--- config.mk ---
export PLATFORM = asap7
export DESIGN_NAME = uart_rx_frame
export DESIGN_NICKNAME = d
export VERILOG_FILES = /design/src/rtl/uart_rx_frame.sv
export SDC_FILE = /design/constraint.sdc
export NUM_CORES = 1
export LEC_CHECK = 0
export BUFFER_PORTS_ARGS = -buffer_cell BUFx2_ASAP7_75t_R
export CAP_MARGIN = 20
export CELL_PAD_IN_SITES_DETAIL_PLACEMENT = 0
export CELL_PAD_IN_SITES_GLOBAL_PLACEMENT = 1
export CORE_MARGIN = 1
export CORE_UTILIZATION = 30
export CORNER = TC
export CTS_CLUSTER_DIAMETER = 40
export CTS_CLUSTER_SIZE = 25
export DETAILED_ROUTE_END_ITERATION = 7
export GPL_TIMING_DRIVEN = 0
export PLACE_DENSITY_LB_ADDON = 0.08
export SLEW_MARGIN = 20
export SYNTH_ARGS = -nofsm -noshare
export SYNTH_HDL_FRONTEND = slang
export SYNTH_SLANG_ARGS = --single-unit
--- constraint.sdc ---
# times in ps, capacitances in fF
create_clock -name clk_50 -period 634 [get_ports clk_50]
set_input_delay 63.4 -clock clk_50 [delete_from_list [all_inputs] [get_ports clk_50]]
set_output_delay 63.4 -clock clk_50 [all_outputs]
set_load 1 [all_outputs]
--- src/rtl/uart_rx_frame.sv ---
// Serial frame receiver: hunts for a start bit on quarter-bit ticks, then samples
// data and stop bits on bit-rate ticks and reports good bytes or framing errors.
module uart_rx_frame #(
    parameter int DATA_BITS   = 8,
    parameter int START_QUAL  = 2,
    parameter int SYNC_STAGES = 2
) (
    input  logic                 clk_50,
    input  logic                 RESET,
    input  logic                 SAMPLE,
    input  logic                 RX,
    output logic                 CHANGE,
    output logic [DATA_BITS-1:0] DATA,
    output logic                 DATA_VALID,
    output logic                 FRAME_ERR,
    output logic                 BUSY
);

    localparam int QW = $clog2(START_QUAL + 1);
    localparam int BW = $clog2(DATA_BITS + 1);
    localparam logic [QW-1:0] QUAL_LAST = QW'(START_QUAL - 1);
    localparam logic [BW-1:0] BIT_LAST  = BW'(DATA_BITS - 1);

    typedef enum logic [2:0] {
        ST_IDLE,
        ST_START,
        ST_DATA,
        ST_STOP,
        ST_BRK
    } state_t;

    state_t                 state, state_n;
    logic [QW-1:0]          qual_cnt, qual_n;
    logic [BW-1:0]          bit_cnt, bit_n;
    logic [DATA_BITS-1:0]   shift_q, shift_n;
    logic [SYNC_STAGES-1:0] sync_q;
    logic                   rx_s;

    logic                   change_n, valid_n, err_n, busy_n;
    logic [DATA_BITS-1:0]   data_n;

    // Synchroniser presets to 1 so a reset looks like an idle line
    always_ff @(posedge clk_50 or negedge RESET) begin
        if (!RESET) sync_q <= '1;
        else        sync_q <= {sync_q[SYNC_STAGES-2:0], RX};
    end

    assign rx_s = sync_q[SYNC_STAGES-1];

    always_ff @(posedge clk_50 or negedge RESET) begin
        if (!RESET) begin
            state      <= ST_IDLE;
            qual_cnt   <= '0;
            bit_cnt    <= '0;
            shift_q    <= '0;
            CHANGE     <= 1'b0;
            DATA       <= '0;
            DATA_VALID <= 1'b0;
            FRAME_ERR  <= 1'b0;
            BUSY       <= 1'b0;
        end else begin
            state      <= state_n;
            qual_cnt   <= qual_n;
            bit_cnt    <= bit_n;
            shift_q    <= shift_n;
            CHANGE     <= change_n;
            DATA       <= data_n;
            DATA_VALID <= valid_n;
            FRAME_ERR  <= err_n;
            BUSY       <= busy_n;
        end
    end

    always_comb begin
        state_n = state;
        qual_n  = qual_cnt;
        bit_n   = bit_cnt;
        shift_n = shift_q;
        if (SAMPLE) begin
            case (state)
                ST_IDLE: begin
                    if (!rx_s) begin
                        if (START_QUAL == 1) begin
                            state_n = ST_DATA;
                            bit_n   = '0;
                        end else begin
                            state_n = ST_START;
                            qual_n  = QW'(1);
                        end
                    end
                end
                ST_START: begin
                    if (rx_s) begin
                        state_n = ST_IDLE;
                    end else if (qual_cnt == QUAL_LAST) begin
                        state_n = ST_DATA;
                        bit_n   = '0;
                    end else begin
                        qual_n = qual_cnt + QW'(1);
                    end
                end
                ST_DATA: begin
                    // Line is LSB first, so each new bit enters at the top
                    shift_n = {rx_s, shift_q[DATA_BITS-1:1]};
                    if (bit_cnt == BIT_LAST) state_n = ST_STOP;
                    else                     bit_n   = bit_cnt + BW'(1);
                end
                ST_STOP: state_n = rx_s ? ST_IDLE : ST_BRK;
                ST_BRK:  if (rx_s) state_n = ST_IDLE;
                default: state_n = ST_IDLE;
            endcase
        end
    end

    // Outputs are decoded from the next state so the registered copies switch on the tick edge
    always_comb begin
        change_n = (state_n == ST_DATA) || (state_n == ST_STOP);
        busy_n   = (state_n != ST_IDLE);
        valid_n  = SAMPLE && (state == ST_STOP) && rx_s;
        err_n    = SAMPLE && (state == ST_STOP) && !rx_s;
        data_n   = valid_n ? shift_q : DATA;
    end

endmodule

* Yosys cells after proc, flatten, opt, wreduce, memory -nomap -nowiden *
Cells that the tools add are included.

word-level totals
  bits in registers = 31
  logic and storage cells = 53
  output and inout port bits = 12

cells by class
  reductions and logical operators = 12
  equal/unequal tests = 13
  multiplexer cells = 16
  $add $sub $neg = 2

operators with widths
  kind                                            number
  two-way mux 3 bit                               7
  case mux 3 bit (5 select lines)                 1
  == test 3 x 2 -> 1 bit (second input constant)  4
  two-way mux 4 bit                               3
  != test 2 bit (second input constant)           5
  AND reduction 5 bit                             2
  case mux 4 bit (2 select lines)                 1
  two-way mux 2 bit                               3
  adder 4 x 1 -> 4 bit (second input constant)    1
  == test 4 x 3 -> 1 bit (second input constant)  1
  case mux 2 bit (2 select lines)                 1
  nonzero test 2 bit                              2
  == test 3 x 1 -> 1 bit (second input constant)  1
  == test 3 bit (second input constant)           1
  logical AND 1 bit                               3
  zero test 3 bit                                 1
  nonzero test 3 bit                              1
  adder 2 x 1 -> 2 bit (second input constant)    1
  == test 2 x 1 -> 1 bit (second input constant)  1
  AND reduction 2 bit                             1
  zero test 1 bit                                 1
  logical OR 1 bit                                1

* Longest topological paths before layout *
  depth in word-level cells = 7
  mapped depth = 7
  gate-level depth less buffers = 5

* Worst setup path after synthesis *
OpenSTA, ideal clock, no wires.

  kind = reg2reg
  start point = register state[0]
  end point = register BUSY
  required time = 615.5 ps
  path buffers = 1
  stages on the path, launching flop included = 7
  period minus slack after synthesis = 231.2 ps
  setup time = 18.5 ps
  arrival = 212.7 ps
  setup slack = 402.8 ps
  path through = DFFASRHQNx1 -> BUFx6f -> OR2x2 -> OR5x1 -> AND3x2 -> INVx4 -> OR3x2

RTL lines
  what                                         RTL line  source
  start, declared                              32        state_t state, state_n;
  start signal, assigned                       62        state <= state_n;
  == test 3 bit, or another cell as far along  80        case (state)
  case mux 3 bit (5 select lines) *            80
  two-way mux 3 bit *                          79        if (SAMPLE) begin
  net state_n[1]                               32
  nonzero test 3 bit *                         118       busy_n = (state_n != ST_IDLE);
  net busy_n                                   39        logic change_n, valid_n, err_n, busy_n;
  end signal, assigned                         70        BUSY <= busy_n;
  end, declared                                16        output logic BUSY

The timed path passes the listed nets; every way through them passes the cells marked *.
A chain may end at the register's enable or synchronous reset.

* Final worst setup path *
  start point = register state[2]
  end point = register bit_cnt[0]

on the way
  word-level cells in the longest chain between the ends = 3

RTL lines
  what                                                              RTL line  source
  == test 3 x 2 -> 1 bit or == test 3 x 1 -> 1 bit (tied branches)  80
  != test 2 bit (no line) or nonzero test 2 bit (tied branches)     n/a
  AND reduction 5 bit (no line)                                     n/a
  end signal, assigned                                              64        bit_cnt <= bit_n;
  end, declared                                                     34        logic [BW-1:0] bit_cnt, bit_n;

Parallel ways exist; a longest one is shown, timed or not.

==> key figures <==
Outcome
  – Status: finished, final reports clean

Layout
  – Area grow syn2layout: 23.8%
  – Commonest cells after routing, fill and taps aside: DFFASRHQNx1, TIEHIx1, BUFx2, INVx1, OA21x2
  – Fin nets: roughly 190
  – Fraction of layout cells with a size suffix above 1: 32.3%
  – Multi-input logic area: 7.07 um2
  – Fill count: 360
  – Sequential cell area: 11.8 um2
  – Final Instance Area: 25.4 um2
  – Number of antenna cells inserted: 0

Timing
  – Achievable Freq: between 4000 and 5000 MHz
  – Final Slew Violations: 0
  – Worst Skew: 5.54 ps
  – RSZ-0062 raised after global routing: false
  – Rel. slew slack: 56.0%
  – Worst slew pin tran: 141 ps
  – Final TNS setup: 0 ps
  – Post-route minimum period: about 250 ps
  – Final setup fails: 0
  – Tcrit/Tclk final: 39.1%
  – Hold Vio Cnt, Final: 0

CTS
  – CTS tree: done
  – Root buffer cell: BUFx2
  – Number of setup buffers added after CTS: 0
  – Post_cts resized: 0
  – Max Buffers Root-to-Sink: 2
  – Skew-Pair Late Insertion Delay: 51 ps
  – H-tree depth: 2
  – Hold Buf Count CTS: 0
  – # clock sinks: 31
  – Clock transition at path regs: 30 ps
  – CTS Buf Count: 5

Yosys
  – #FFs+latches synth: 31
  – Netlist area before placement: 20.5 um2
  – Synth warnings: 1
  – Distinct cells, synth: 23
  – Syn avg cell area: 0.154 um2
  – Post-synthesis sequential area ratio: 57.3%
  – Cells after Synth: 133

Routing
  – DR DRC count: 0
  – Post-DR vias/cell: 5.02
  – Final ANT Viol Nets: 0
  – M4 wire length: 20 um
  – M2 WL: ~130 um
  – First DRT Iteration DRCs: 33
  – Drt pass-1 iters: 2
  – Detailed-route wire length: between 300 and 400 um
  – WL per Instance: 1.28 um
  – DR WL M3: 158 um
  – Via count: between 1000 and 1500

Critical path
  – Largest stage delay, worst path: 75 ps
  – CP Capture Type: flip-flop
  – Crit path max fanout: 10
  – Arrival @ worst endpoint: approximately 280 ps
  – CP Launch Type: flip-flop
  – Req. time, crit path: 666 ps
  – Worst Path Class, Setup: flip-flop to flip-flop
  – Slowest CP cell: DFFASRHQNx1
  – Critical-path cell list: NAND2x1 -> OR3x1 -> BUFx2 -> NAND2x1 -> OA21x2
  – Most frequent cell on the critical path: NAND2x1

Global route
  – GRT Residual Overflow: 0
  – First-pass GRT wire length: 542 um
  – Pin count of the biggest net entering global routing: 32
  – Total GRT Usage: 3.99%
  – Vias in the first global route: 1169

Pwr
  – P per Cell Area: roughly 8300 nW/um2
  – PnR Total Power: 211 uW
  – Max VDD drop: 1.18 mV
  – Flop pwr share: 45.5%
  – Leak pwr: 0.0164 uW
  – Net Sw Frac: 32.8%
  – Comb power frac: approximately 37%
  – Clock power share: 17.6%
  – Switching power: about 70 uW
  – Int Power: 142 uW

Place
  – Placer congestion estimate: 0.498
  – Final HPWL DP: 226 um
  – Placed inst area: 24.7 um2
  – I/O Buffers: 15

Die
  – Core ar.: about 66 um2
  – Initial core utilization: 30.8%
  – Die Wd: between 10 and 15 um
  – I/O pins: 16
  – Core Rows: 30
  – Die Y: ~10 um
  – Die area: approximately 110 um2

Worst hold path
  – Worst Hold Class: input port to flip-flop

Run
  – Max capacitance violation total: 0
## power groups by stage
stage / Sequential, uW / Clock (uW) / Combinational [uW]
floorplan: 96.4 / 0 / 61.6
global placement: 98.2 / 0 / 78.4
detailed placement: 98.2 / 0 / 78.4
CTS: 96.2 / 38.2 / 78.8
global route: 97.3 / 39.7 / 83.1
finish: 96.0 / 37.1 / 77.6
## Yosys cell counts (all sizes together)
cell type | number | area [um2]
OR5 | 2 | 0.233
AOI22 | 1 | 0.146
AND2 | 10 | 0.875
NOR2 | 5 | 0.437
DFFASRHQN | 31 | 11.8
AO21 | 5 | 0.437
AOI21 | 9 | 1.05
AO22 | 2 | 0.262
NAND2 | 12 | 1.05
AND5 | 1 | 0.117
TIEHI | 1 | 0.0437
OR2 | 4 | 0.350
INV | 22 | 1.01
OR3 | 2 | 0.190
OA21 | 13 | 1.33
AND3 | 5 | 0.452
AO221 | 1 | 0.146
BUF | 7 | 0.627
## area by class of cell
| type | count | area share (%) |
|---|---|---|
| plain buffers | 7 | 2.47 |
| repair buffers | 15 | 4.31 |
| inverters | 22 | 3.97 |
| flip-flops and latches | 31 | 46.3 |
| clock buffers | 8 | 2.82 |
| well taps | 60 | 6.90 |
| multi-input cells | 72 | 27.9 |
| tie cells | 31 | 5.34 |
## per-stage QoR
stage	worst slack (ps)	hold slack [ps]	utilization (%)	cells
floorplan	403	36.7	-	163
global placement	378	47.3	37.1	238
detailed placement	377	47.6	37.1	238
CTS	386	6.31	38.2	246
global route	378	2.80	38.2	246
finish	386	8.15	38.2	246
## worst max-delay path: cells and delay by family (launching register included)
family	cells	cell delay, ps
buffers and inverters	1	46
AND/OR/NAND/NOR	3	83
AO/OA/AOI/OAI	1	24
flip-flops	1	75
## sequential cells by signal, summed over array words and instances, names as in the netlist
signal / cells
bit_cnt: 4
CHANGE: 1
state: 3
BUSY: 1
sync_q: 2
DATA: 8
DATA_VALID: 1
qual_cnt: 2
FRAME_ERR: 1
shift_q: 8
## logic make-up (layout without fill, tap and decap cells)
| family | count (synthesis) | count (layout) | synth area share [%] |
|---|---|---|---|
| DFF | 31 | 31 | 57.3 |
| buffers and inverters | 29 | 52 | 7.97 |
| and+or+nand+nor | 41 | 41 | 18.1 |
| AOI/OAI and AO/OA | 31 | 31 | 16.4 |
| other | 1 | 31 | 0.213 |
## routing by layer
metal | vias up | GRT usage (%) | share of wire [%]
M7 | - | 0 | 0
M6 | 0 | 0 | 0
M5 | 0 | 1.67 | 3.5
M4 | 15 | 1.72 | 6.3
M3 | 40 | 8.13 | 50
M2 | 686 | 7.99 | 40
M1 | 493 | - | -
## worst paths after layout
kind	to	cells past startpoint	start	slack, ps
setup / recovery	bit_cnt[0]$_DFFE_PN0P_	5	state[2]$_DFF_PN0_	386
hold / removal	sync_q[0]$_DFF_PN1_	1	RX	8
setup reg to reg	bit_cnt[0]$_DFFE_PN0P_	5	state[2]$_DFF_PN0_	386
hold reg to reg	sync_q[1]$_DFF_PN1_	1	sync_q[0]$_DFF_PN1_	46
max in group asynchronous	sync_q[0]$_DFF_PN1_	1	RESET	534
min in group asynchronous	DATA[4]$_DFFE_PN0P_	1	RESET	30
No activity file was read; power rests on OpenSTA's default activity.
